## config.mk

```make
export PLATFORM = asap7
export DESIGN_NAME = seq_encoder8_3
export DESIGN_NICKNAME = d
export VERILOG_FILES = /design/src/rtl/seq_encoder8_3.sv
export SDC_FILE = /design/constraint.sdc
export NUM_CORES = 1
export LEC_CHECK = 0
export ABC_AREA = 1
export ABC_CLOCK_PERIOD_IN_PS = 660
export CORE_UTILIZATION = 66
export CORNER = TC
export CTS_CLUSTER_SIZE = 25
export DETAILED_ROUTE_END_ITERATION = 6
export DONT_BUFFER_PORTS = 1
export PLACE_DENSITY_LB_ADDON = 0.3
export SLEW_MARGIN = 40
export SYNTH_ARGS = -nofsm -noshare
export SYNTH_HDL_FRONTEND = slang
export SYNTH_SLANG_ARGS = --single-unit
```

## constraint.sdc

```tcl
# times in ps, capacitances in fF
create_clock -name clk -period 660 [get_ports clk]
set_input_delay 132 -clock clk [delete_from_list [all_inputs] [get_ports clk]]
set_output_delay 132 -clock clk [all_outputs]
set_load 1 [all_outputs]
```

## src/rtl/seq_encoder8_3.sv

```systemverilog
// seq_encoder8_3 -- sequential 8-to-3 encoder.
//
// Captures a multi-hot request vector on an accepted load. It then emits the
// index of each set bit, one per valid/ready transfer. When the last index has
// been taken, o_done pulses for one cycle and the block returns to idle.
//
// Build option:
//   SEQ_ENCODER8_3_MSB_FIRST_EN  defined   -> highest pending bit is emitted first
//                                undefined -> lowest pending bit is emitted first
//
// Ports:
//   clk      rising-edge clock
//   rst      synchronous, active-high reset
//   i_req    request vector, sampled only on an accepted load
//   i_load   load strobe, accepted only while o_busy=0
//   o_busy   a captured vector still has untransferred bits
//   o_valid  o_code holds a valid index
//   o_code   index of the current pending bit
//   i_ready  consumer takes o_code this cycle
//   o_done   one-cycle pulse when a burst completes
//   o_count  codes transferred in the current or last burst

module seq_encoder8_3 #(
   parameter int unsigned WIDTH  = 8,  // must equal 2**CODE_W
   parameter int unsigned CODE_W = 3
) (
   input  logic              clk,
   input  logic              rst,
   input  logic [WIDTH-1:0]  i_req,
   input  logic              i_load,
   output logic              o_busy,
   output logic              o_valid,
   output logic [CODE_W-1:0] o_code,
   input  logic              i_ready,
   output logic              o_done,
   output logic [CODE_W:0]   o_count
);

   typedef enum logic [0:0] {StIdle, StScan} state_e;

   state_e            state_q, state_d;
   logic [WIDTH-1:0]  pending_q, pending_d;
   logic [CODE_W:0]   count_q, count_d;
   logic              done_q, done_d;
   logic [CODE_W-1:0] code;
   logic [WIDTH-1:0]  pending_clr;

   // Priority pick over registered state only, so o_code moves only at edges.
   // The scan direction is chosen so that the last hit written is the winner.
   always_comb begin
      code = '0;
`ifdef SEQ_ENCODER8_3_MSB_FIRST_EN
      for (int i = 0; i < int'(WIDTH); i++) begin
         if (pending_q[i]) code = CODE_W'(i);
      end
`else
      for (int i = int'(WIDTH) - 1; i >= 0; i--) begin
         if (pending_q[i]) code = CODE_W'(i);
      end
`endif
   end

   // Pending vector with the current bit removed (the post-transfer value).
   assign pending_clr = pending_q & ~(WIDTH'(1) << code);

   always_comb begin
      state_d   = state_q;
      pending_d = pending_q;
      count_d   = count_q;
      done_d    = 1'b0;
      unique case (state_q)
         StIdle: begin
            if (i_load) begin
               count_d = '0;
               if (i_req != '0) begin
                  pending_d = i_req;
                  state_d   = StScan;
               end else begin
                  // An empty load completes at once, as a zero-length burst.
                  done_d = 1'b1;
               end
            end
         end
         StScan: begin
            if (i_ready) begin
               pending_d = pending_clr;
               count_d   = count_q + {{CODE_W{1'b0}}, 1'b1};
               if (pending_clr == '0) begin
                  state_d = StIdle;
                  done_d  = 1'b1;
               end
            end
         end
         default: state_d = StIdle;
      endcase
   end

   always_ff @(posedge clk) begin
      if (rst) begin
         state_q   <= StIdle;
         pending_q <= '0;
         count_q   <= '0;
         done_q    <= 1'b0;
      end else begin
         state_q   <= state_d;
         pending_q <= pending_d;
         count_q   <= count_d;
         done_q    <= done_d;
      end
   end

   assign o_busy  = (state_q == StScan);
   assign o_valid = (state_q == StScan);
   assign o_code  = code;
   assign o_done  = done_q;
   assign o_count = count_q;

endmodule

```

* Word-level counts from Yosys, hierarchy flattened
Cells that the tools add are included.
** Operators by class
- Add/sub/neg operators :: 1
- Equality and inequality tests :: 3
- Shift-type cells :: 1
- Muxes and demuxes :: 25
- Bitwise logic cells :: 3
- Reduce and logical (&&, ||, !) cells :: 4
** Operators by type and width (count)
- $mux 3 :: 8
- $mux 8 :: 3
- $pmux 8 s2 :: 1
- $and 8x8->8 :: 1
- $logic_not 8->1 :: 1
- $mux 1 :: 8
- $mux 4 :: 2
- $not 8->8 :: 1
- $pmux 4 s2 :: 1
- $reduce_bool 8->1 :: 1
- $shl 1x3->8 const A :: 1
- $ne 2x2->1 const B :: 3
- $add 4x1->4 const B :: 1
- $pmux 1 s2 :: 2
- $reduce_and 3->1 :: 1
- $reduce_and 2->1 :: 1
- $not 1->1 :: 1
** Storage, ports and cells
- Register bits :: 14
- Input port bits :: 12
- Output and inout bits :: 10
- Word-level logic and storage cells :: 41

* Depth between registers and ports, before layout
Gate-level depths: netlist (run 1).
- Depth after elaboration :: 15
- Depth in mapped cells :: 8
- Mapped depth without buffers :: 8

* Worst setup path before layout (run 1)
OpenSTA, ideal clock, no wires.
- Path type :: reg2out
- From :: reg pending_q[6]
- To :: out o_code[0]
- Data arrival time :: 167.0 ps
- Data required time :: 528.0 ps
- Path slack :: 361.0 ps
- Stages on the path, launching flop included :: 6
- Path buffers :: 0
- Cell sequence :: DFFHQNx1 -> INVx1 -> OAI21x1 -> AOI21x1 -> NOR2x1 -> OA21x2
** Between the ends
- Word-level cells in the longest chain between the ends :: 7
** Ends and longest elaborated chain
- start, declared :: RTL line 42 : logic [WIDTH-1:0] pending_q, pending_d;
- start signal, assigned :: RTL line 106 : pending_q <= pending_d;
- $mux 3 (7 in a row) :: RTL line 58 : if (pending_q[i]) code = CODE_W'(i);
- end, declared :: RTL line 33 : output logic [CODE_W-1:0] o_code,
Every way passes these cells.

* Worst setup path in the final report (run 1)
Ends and elaborated chain as after synthesis.

==> results of run 1 <==
## cell families (layout without fill, tap and decap cells)
family                    Yosys count  after routing  synth area share
xor gates and xnor gates            1              1            0.0112
buffers and inverters              30             31             0.106
DFF                                14             14             0.285
AOI/OAI and AO/OA                  43             43             0.331
and+or+nand+nor                    38             38             0.267
## registers in the layout (all words and copies together) (netlist names)
signal / count
o_count: 4
o_done: 1
o_busy: 1
pending_q: 8
## area by class of cell
cell class                      instances  share of cell area
Multi-Input combinational cell         82               0.568
Sequential cell                        14               0.265
Inverter                               27              0.0843
Tap cell                               32              0.0606
Clock buffer                            4              0.0218
## placed cells by master (no fill, tap or decap), drive strengths merged
| master | netlist | layout |
|---|---|---|
| NAND3 | 6 | 6 |
| DFFHQN | 14 | 14 |
| OA31 | 1 | 1 |
| BUF | 3 | 4 |
| AOI21 | 14 | 14 |
| AND3 | 6 | 6 |
| AND2 | 9 | 9 |
| AND4 | 1 | 1 |
| XOR2 | 1 | 1 |
| NAND2 | 8 | 8 |
| AO21 | 11 | 11 |
| OA21 | 11 | 11 |
| OR2 | 1 | 1 |
| INV | 27 | 27 |
| OAI21 | 4 | 4 |
| AOI211 | 2 | 2 |
| NOR2 | 7 | 7 |
## power breakdown
| group | internal, mW | switching (mW) | total (mW) | leakage (nW) |
|---|---|---|---|---|
| registers | 0.0277 | 0.00305 | 0.0308 | 3.14 |
| logic | 0.00907 | 0.0136 | 0.0227 | 8.33 |
| clock network | 0.00743 | 0.00813 | 0.0156 | 0.341 |
| total | 0.0442 | 0.0248 | 0.0690 | 11.8 |
## critical path: stages, from the launching register on
cell and delay (ps):
DFFHQNx1 74, INVx1 34, OAI21x1 16, AOI21x1 20
NOR2x1 18, OA21x2 28
## routing by layer
metal | GRT usage | wire length, microns
M2 | 0.177 | 98
M7 | 0 | 0
M3 | 0.139 | 120
M6 | 0 | 0
M4 | 0.0437 | 26
M5 | 0.0179 | 13
## worst paths after layout
check	start	to	slack (ps)
hold reg to reg	o_count[0]	o_count[0]	57
hold / removal	o_count[0]	o_count[0]	57
setup / recovery	pending_q[6]	o_code[0]	294
setup reg to reg	o_busy	pending_q[1]	361
## stage by stage
step / util / std cells
finish: 0.776 / 159
global route: 0.776 / 159
CTS: 0.776 / 159
detailed placement: 0.760 / 155
global placement: 0.760 / 155
floorplan: - / 126
==> metrics.md, run 1 <==
| Metric | Value |
|---|---|
| Register area | `4.08 sq um` |
| Worst-case clock skew | `3.14 ps` |
| Worst Path Class, Setup | `reg -> out` |
| Core Rows | `16` |
| Critical Path End Type | `output pin` |
| Min cycle time layout | `366 ps` |
| H-tree depth | `1` |
| Worst hold slack | `56.6 ps` |
| Hpwl dp | `211 microns` |
| Max cap viols | `0` |
| Post-Syn Area | `14.3 sq um` |
| Postcts setup bufs | `0` |
| CTS root buffer | `BUFx2` |
| Max-slew headroom | `0.735` |
| Synth area leaders | `DFFHQNx1, AOI21x1, OA21x2` |
| Final Hold Vio Count | `0` |
| Wire length after detailed routing | `258 microns` |
| Die Height | `6.66 microns` |
| Largest net degree at the start of global routing | `17` |
| Leakage | `11.8 nW` |
| Number of synthesized register bits | `14` |
| Vias in the first global route | `955` |
| Area grow syn2layout | `7.32%` |
| Wire per inst | `1.62 microns` |
| Yosys cell types | `21` |
| Pwr/cell area | `4480 nW/um^2` |
| Cell type with the largest total area after synthesis | `DFFHQNx1` |
| Pre-CTS setup slack | `348 ps` |
| Synth Flop Type | `DFFHQNx1` |
| Detailed Routing Iterations Pass 1 | `2` |
| RSZ-0062 raised after global routing | `false` |
| Worst Max-Slew Pin Slew | `84.7 ps` |
| Synth Net Count | `138` |
| R2r worst-path depth | `8` |
| Layout net count | `140` |
| WP data required | `528 ps` |
| Placed instance area | `15.1 sq um` |
| Clock buffer depth | `2` |
| TritonCTS Sinks | `14` |
| Status | `complete, no violations` |
| Clk pin slew, worst setup/hold paths | `26 ps` |
| Avg Synthesized Cell Area | `0.114 sq um` |
| Via count | `1052` |
| Area of the multi-input gates | `8.75 sq um` |
| Setup TNS | `0 ps` |
| Yosys warnings | `1` |
| Hold path cells | `1` |
| Seq/Total Area, Yosys | `0.285` |
| Core area | `19.8 sq um` |
| CTS tree | `done` |
| Die width | `6.66 microns` |
| Drt first-iter violations | `22` |
| Gpl congestion | `0.516` |
| I/O pins | `22` |
| Post-synth top cells | `INVx1, AOI21x1, DFFHQNx1` |
| FILL cells | `103` |
| Finished Cell Area | `15.4 sq um` |
| Initial Utilization | `0.724` |
| Grt ovf | `0` |
| Maximum fanout along the worst path | `5` |
| Die area | `44.4 sq um` |
| Worst setup margin | `294 ps` |
| Peak VDD IR | `0.00188 V` |
| Post_cts resized | `0` |
| Via density | `6.62` |
| Tcrit/Tclk final | `0.555` |
| Number of I/O port buffers | `0` |
| Element type at the critical path start | `flip-flop` |
| Async S/R FF share, synth | `0` |
| Count leader, synth | `INVx1` |
| Worst Hold Class | `reg -> reg` |
| Fraction of layout cells with a size suffix above 1 | `0.244` |
| # setup viols final | `0` |
| Synth top area share | `0.285` |
| Global-route wire length before repair | `421 microns` |
| Critical path arrival | `234 ps` |
| Number of CTS-inserted buffers | `3` |
| Clock Latency Late Sink | `43 ps` |
| DRT antenna net count | `0` |
| GRT Overall Usage | `0.0764` |
| Slew Viols, Final | `0` |
| Cell count after synthesis | `126` |
| FMAX | `2730 MHz` |
| Total power | `69.0 uW` |
| Ant diodes | `0` |
| DR DRC count | `0` |
| Hold-fix buffers, CTS | `0` |
Note: power is estimated with default switching activity, not from simulation.
==> run 2, diff against run 1 <==
ABC_AREA = 0   (was 1)
ABC_CLOCK_PERIOD_IN_PS = 329   (was 660)
CORE_UTILIZATION = 55   (was 66)
clock period = 329 ps   (was 660 ps; I/O delays follow)
==> run 2 against run 1 <==
  * First-iteration DRC count down 45%
  * Clock power up 100%
  * Hold slack worse by 47 ps
  * Register-to-register slack worse by 310 ps
  * Die area up 7.5%
  * Critical path depth unchanged
  * Non-clock buffer count up 1
  * Sequential share of layout area up 3.1 points
  * Core utilization down 16 points
  * Critical path type unchanged
  * Critical endpoint unchanged
  * Largest cell class unchanged
==> metrics.md, run 2 <==
| Metric | Value |
|---|---|
| Status | `complete, no violations` |
| Largest net degree at the start of global routing | `19` |
| Reg with most FFs | `pending_q` |
| # setup viols final | `0` |
| Min cycle time layout | `289 ps` |
| Worst Max-Slew Pin Slew | `70.0 ps` |
| Slew Viols, Final | `0` |
| Critical Path End Type | `output pin` |
| Via count | `924` |
| Wire per inst | `1.63 microns` |
| Cell type with the largest total area after synthesis | `DFFHQNx1` |
| Maximum fanout along the worst path | `4` |
| Worst Path Class, Setup | `reg -> out` |
| Peak VDD IR | `0.00287 V` |
| Commonest non-fill, non-tap cell in the layout | `INVx1` |
| Worst-case clock skew | `3.75 ps` |
| Worst hold slack | `9.79 ps` |
| Post-synth top cells | `INVx1, DFFHQNx1, OA21x2` |
| Core Rows | `17` |
| Grt ovf | `0` |
| GRT Overall Usage | `0.0592` |
| Post_cts resized | `0` |
| DRT antenna net count | `0` |
| Clk pin slew, worst setup/hold paths | `28 ps` |
| Cell count after synthesis | `109` |
| Setup TNS | `0 ps` |
| Die area | `47.7 sq um` |
| Synth top area share | `0.308` |
| Ant diodes | `0` |
| Async S/R FF share, synth | `0` |
| Drt first-iter violations | `12` |
| Max cap viols | `0` |
| Synth area leaders | `DFFHQNx1, OA21x2, INVx1` |
| Detailed Routing Iterations Pass 1 | `3` |
| Element type at the critical path start | `flip-flop` |
| Number of synthesized register bits | `14` |
| Vias in the first global route | `887` |
| Fraction of layout cells with a size suffix above 1 | `0.308` |
| Global-route wire length before repair | `373 microns` |
| H-tree depth | `1` |
| Max reg flops | `8` |
| Layout net count | `120` |
| Final Util | `0.617` |
| Clock Latency Late Sink | `43 ps` |
| Number of CTS-inserted buffers | `3` |
| Clock buffer depth | `2` |
| Max-slew headroom | `0.781` |
| Die width | `6.91 microns` |
| Core area | `22.3 sq um` |
| Post-Syn Area | `13.2 sq um` |
| Hpwl dp | `185 microns` |
| I/O pins | `22` |
| TritonCTS Sinks | `14` |
| Area grow syn2layout | `3.96%` |
| Via density | `6.55` |
| Synth Net Count | `121` |
| Worst Hold Class | `in -> reg` |
| FMAX | `3460 MHz` |
| Yosys warnings | `1` |
| Gpl congestion | `0.485` |
| CTS root buffer | `BUFx2` |
| Leakage | `10.9 nW` |
| Avg Synthesized Cell Area | `0.121 sq um` |
| Postcts setup bufs | `0` |
| Tcrit/Tclk final | `0.877` |
| DR DRC count | `0` |
| RSZ-0062 raised after global routing | `false` |
| Initial Utilization | `0.593` |
| Synth Flop Type | `DFFHQNx1` |
| Yosys cell types | `29` |
| Die Height | `6.91 microns` |
| Final Hold Vio Count | `0` |
| Wire length after detailed routing | `230 microns` |
| WP data required | `263 ps` |
| Seq/Total Area, Yosys | `0.308` |
| Most frequent cells in the layout | `INVx1, DFFHQNx1, OA21x2, NAND2x1, AO21x1` |
| Number of I/O port buffers | `0` |
| Pwr/cell area | `9180 nW/um^2` |
| Hold-fix buffers, CTS | `0` |
| CTS tree | `done` |
| Critical path arrival | `223 ps` |
| Count leader, synth | `INVx1` |
[run 2: changes by cell type after synthesis, sizes merged, moves of 4 or more]
cell,change
AOI21,-11
AO21,-4
INV,-11
OA211,+4
NAND3,-6
NOR2,-5
BUF,+4
AND2,-4
[run 2: final cells by class]
| cell class | count | area (sq um) |
|---|---|---|
| clock buffer | 4 | 0.335 |
| fill | 130 | 8.54 |
| inverter | 16 | 0.714 |
| multi-input combinational | 72 | 7.55 |
| sequential | 14 | 4.08 |
| tap | 34 | 0.991 |
| timing repair buffer | 1 | 0.0875 |
[run 2: metrics by stage]
| stage | worst slack [ps] | power [mW] | area (sq um) | cells |
|---|---|---|---|---|
| 2_1_floorplan | 20.6 | 0.0986 | 13.2 | 109 |
| 3_3_place_gp | 21.9 | 0.0960 | 13.4 | 137 |
| 3_5_place_dp | 19.2 | 0.0965 | 13.4 | 137 |
| 4_1_cts | 39.7 | 0.126 | 13.8 | 141 |
| 5_1_grt | 30.6 | 0.130 | 13.8 | 141 |
| 6_report | 40.3 | 0.126 | 13.8 | 141 |
[run 2: worst paths after layout]
check / start / end / slack [ps] / depth (start not counted)
max: pending_q[6] / o_code[0] / 40 / 5
min: rst / pending_q[5] / 10 / 1
max reg2reg: o_busy / pending_q[1] / 52 / 6
min reg2reg: o_count[1] / o_count[1] / 67 / 1
[run 2: cells by family after synthesis]
kind of cell | synth area share
compound gates | 0.319
buf+inv | 0.121
fa+ha+maj | 0.00991
simple gates | 0.241
flops | 0.308
[run 2: metal layers]
| metal | global-route usage | wire [microns] | up-vias |
|---|---|---|---|
| M4 | 0.0317 | 28 | 16 |
| M1 | - | - | 375 |
| M3 | 0.115 | 103 | 58 |
| M7 | 0 | 0 | - |
| M6 | 0 | 0 | 0 |
| M2 | 0.117 | 83 | 475 |
| M5 | 0.0263 | 14 | 0 |
[run 2: worst max-delay path: stages (launching register included)]
cell	delay, ps
DFFHQNx1	67
INVx1	22
OA21x2	28
NOR2x1	13
OA21x2	27
OA21x2	24
[run 2: power breakdown]
group | internal [mW] | leakage, nW | total, mW | switching (mW)
Sequential | 0.0545 | 3.12 | 0.0592 | 0.00468
Clock | 0.0149 | 0.341 | 0.0319 | 0.0170
Combinational | 0.0172 | 7.39 | 0.0353 | 0.0181
==> run 3, diff against run 2 <==
ABC_CLOCK_PERIOD_IN_PS = 290   (was 329)
CORE_UTILIZATION = 61   (was 55)
clock period = 290 ps   (was 329 ps; I/O delays follow)
==> run 3 against run 2 <==
  * Die area fell by 7.1%
  * Flip-flop and latch count unchanged
  * Clock-buffer cell count unchanged
  * Core utilization rose by 9.6 points
  * Clock power is 15% higher
  * Via count grew 1.7%
  * Wire length rose by 3.9%
  * First-iteration DRC count grew 50%
  * Cell count increased by 2.1%
  * Combinational power is 23% higher
  * Sequential power is 12% higher
  * Design area increased by 2.6%
  * Critical path type unchanged
  * Critical endpoint unchanged
  * Largest cell class unchanged
  * Largest power group unchanged
==> metrics.md, run 3 (same netlist as run 2, synthesis figures left out) <==
| Metric | Value |
|---|---|
| Core area | `19.8 sq um` |
| Pwr/cell area | `10400 nW/um^2` |
| Max cap viols | `0` |
| Grt ovf | `0` |
| FILL cells | `122` |
| RSZ-0062 raised after global routing | `false` |
| Clk pin slew, worst setup/hold paths | `26 ps` |
| Global-route wire length before repair | `393 microns` |
| Max reg flops | `8` |
| Via count | `940` |
| Core Rows | `16` |
| Die area | `44.3 sq um` |
| Min cycle time layout | `276 ps` |
| Layout net count | `125` |
| DR DRC count | `0` |
| Finished Cell Area | `14.1 sq um` |
| Drt first-iter violations | `18` |
| Wire per inst | `1.66 microns` |
| Peak VDD IR | `0.00308 V` |
| Largest net degree at the start of global routing | `19` |
| Reg with most FFs | `pending_q` |
| Slew Viols, Final | `0` |
| Detailed Routing Iterations Pass 1 | `2` |
| Clock buffer depth | `2` |
| Number of CTS-inserted buffers | `3` |
| Ant diodes | `0` |
| GRT Overall Usage | `0.0726` |
| CTS root buffer | `BUFx2` |
| Number of I/O port buffers | `0` |
| Die Height | `6.66 microns` |
| Max-slew headroom | `0.785` |
| Element type at the critical path start | `flip-flop` |
| DRT antenna net count | `0` |
| Worst Hold Class | `in -> reg` |
| Most frequent cells in the layout | `INVx1, DFFHQNx1, OA21x2, NAND2x1, AO21x1` |
| Die width | `6.66 microns` |
| Final Hold Vio Count | `0` |
| Post-Layout Cell Count | `144` |
| TritonCTS Sinks | `14` |
| Vias in the first global route | `907` |
| Fraction of layout cells with a size suffix above 1 | `0.339` |
| Gpl congestion | `0.503` |
| FMAX | `3630 MHz` |
| Commonest non-fill, non-tap cell in the layout | `INVx1` |
| Status | `complete, no violations` |
| Worst hold slack | `3.68 ps` |
| Worst Path Class, Setup | `reg -> out` |
| Initial Utilization | `0.668` |
| Leakage | `11.5 nW` |
| Cells after DPL | `138` |
| Reg2Reg Setup Slack | `21 ps` |
| H-tree depth | `1` |
| Clock Latency Late Sink | `44 ps` |
| CTS tree | `done` |
| Hpwl dp | `186 microns` |
| WP data required | `232 ps` |
| Critical path arrival | `218 ps` |
| Placed instance area | `13.6 sq um` |
| Via density | `6.53` |
| Wire length after detailed routing | `239 microns` |
| Tcrit/Tclk final | `0.951` |
| Critical Path End Type | `output pin` |
| Pre-CTS setup slack | `-5.39 ps` |
| I/O pins | `22` |
| Worst setup margin | `14.2 ps` |
| Setup TNS | `0 ps` |
| Area grow syn2layout | `6.72%` |
| # setup viols final | `0` |
| Worst-case clock skew | `4.14 ps` |
| Maximum fanout along the worst path | `4` |
| Worst Max-Slew Pin Slew | `68.9 ps` |
## run 3: cell types whose count changed in the layout (fill, tap and decap cells not counted)
cell	change
BUFx3	+4
BUFx2	+1
## run 3: power breakdown
group	total, mW	switching [mW]	leakage (nW)	internal (mW)
clock	0.0368	0.0199	0.341	0.0169
combinational	0.0433	0.0219	8.00	0.0214
sequential	0.0664	0.00465	3.12	0.0618
total	0.147	0.0464	11.5	0.100
## run 3: area by class of cell
type,instances,area (sq um),area share
Timing Repair Buffer,6,0.510,0.0361
Sequential cell,14,4.08,0.289
Tap cell,32,0.933,0.0660
Clock buffer,4,0.335,0.0237
Inverter,16,0.714,0.0506
Multi-Input combinational cell,72,7.55,0.535
## run 3: per-stage QoR
stage	total power, mW	util
after floorplan	0.112	-
after global placement	0.110	0.688
after detailed placement	0.111	0.688
after CTS	0.146	0.704
after global routing	0.151	0.713
final	0.147	0.713
## run 3: worst paths after layout
| path | endpoint | cells past startpoint | from |
|---|---|---|---|
| max | o_code[0] | 5 | pending_q[6] |
| min | o_done | 1 | rst |
| max reg2reg | pending_q[1] | 6 | o_busy |
| min reg2reg | o_count[1] | 1 | o_count[1] |
## run 3: layer usage
| layer | track usage | wire length, microns |
|---|---|---|
| M5 | 0.0417 | 15 |
| M3 | 0.143 | 113 |
| M4 | 0.0350 | 28 |
| M7 | 0 | 0 |
| M2 | 0.138 | 81 |
| M6 | 0 | 0 |
## run 3: timing repair
item                       CTS  global route
hold buffers                 0             1
resized for setup            0             0
setup endpoints to repair    0             1
hold endpoints to repair     0             2
setup buffers                0             1
## run 3: worst max-delay path: stages, from the launching register on
cell and delay [ps]:
DFFHQNx1 64, INVx1 21, OA21x2 27, NOR2x1 13, OA21x2 26, OA21x2 24
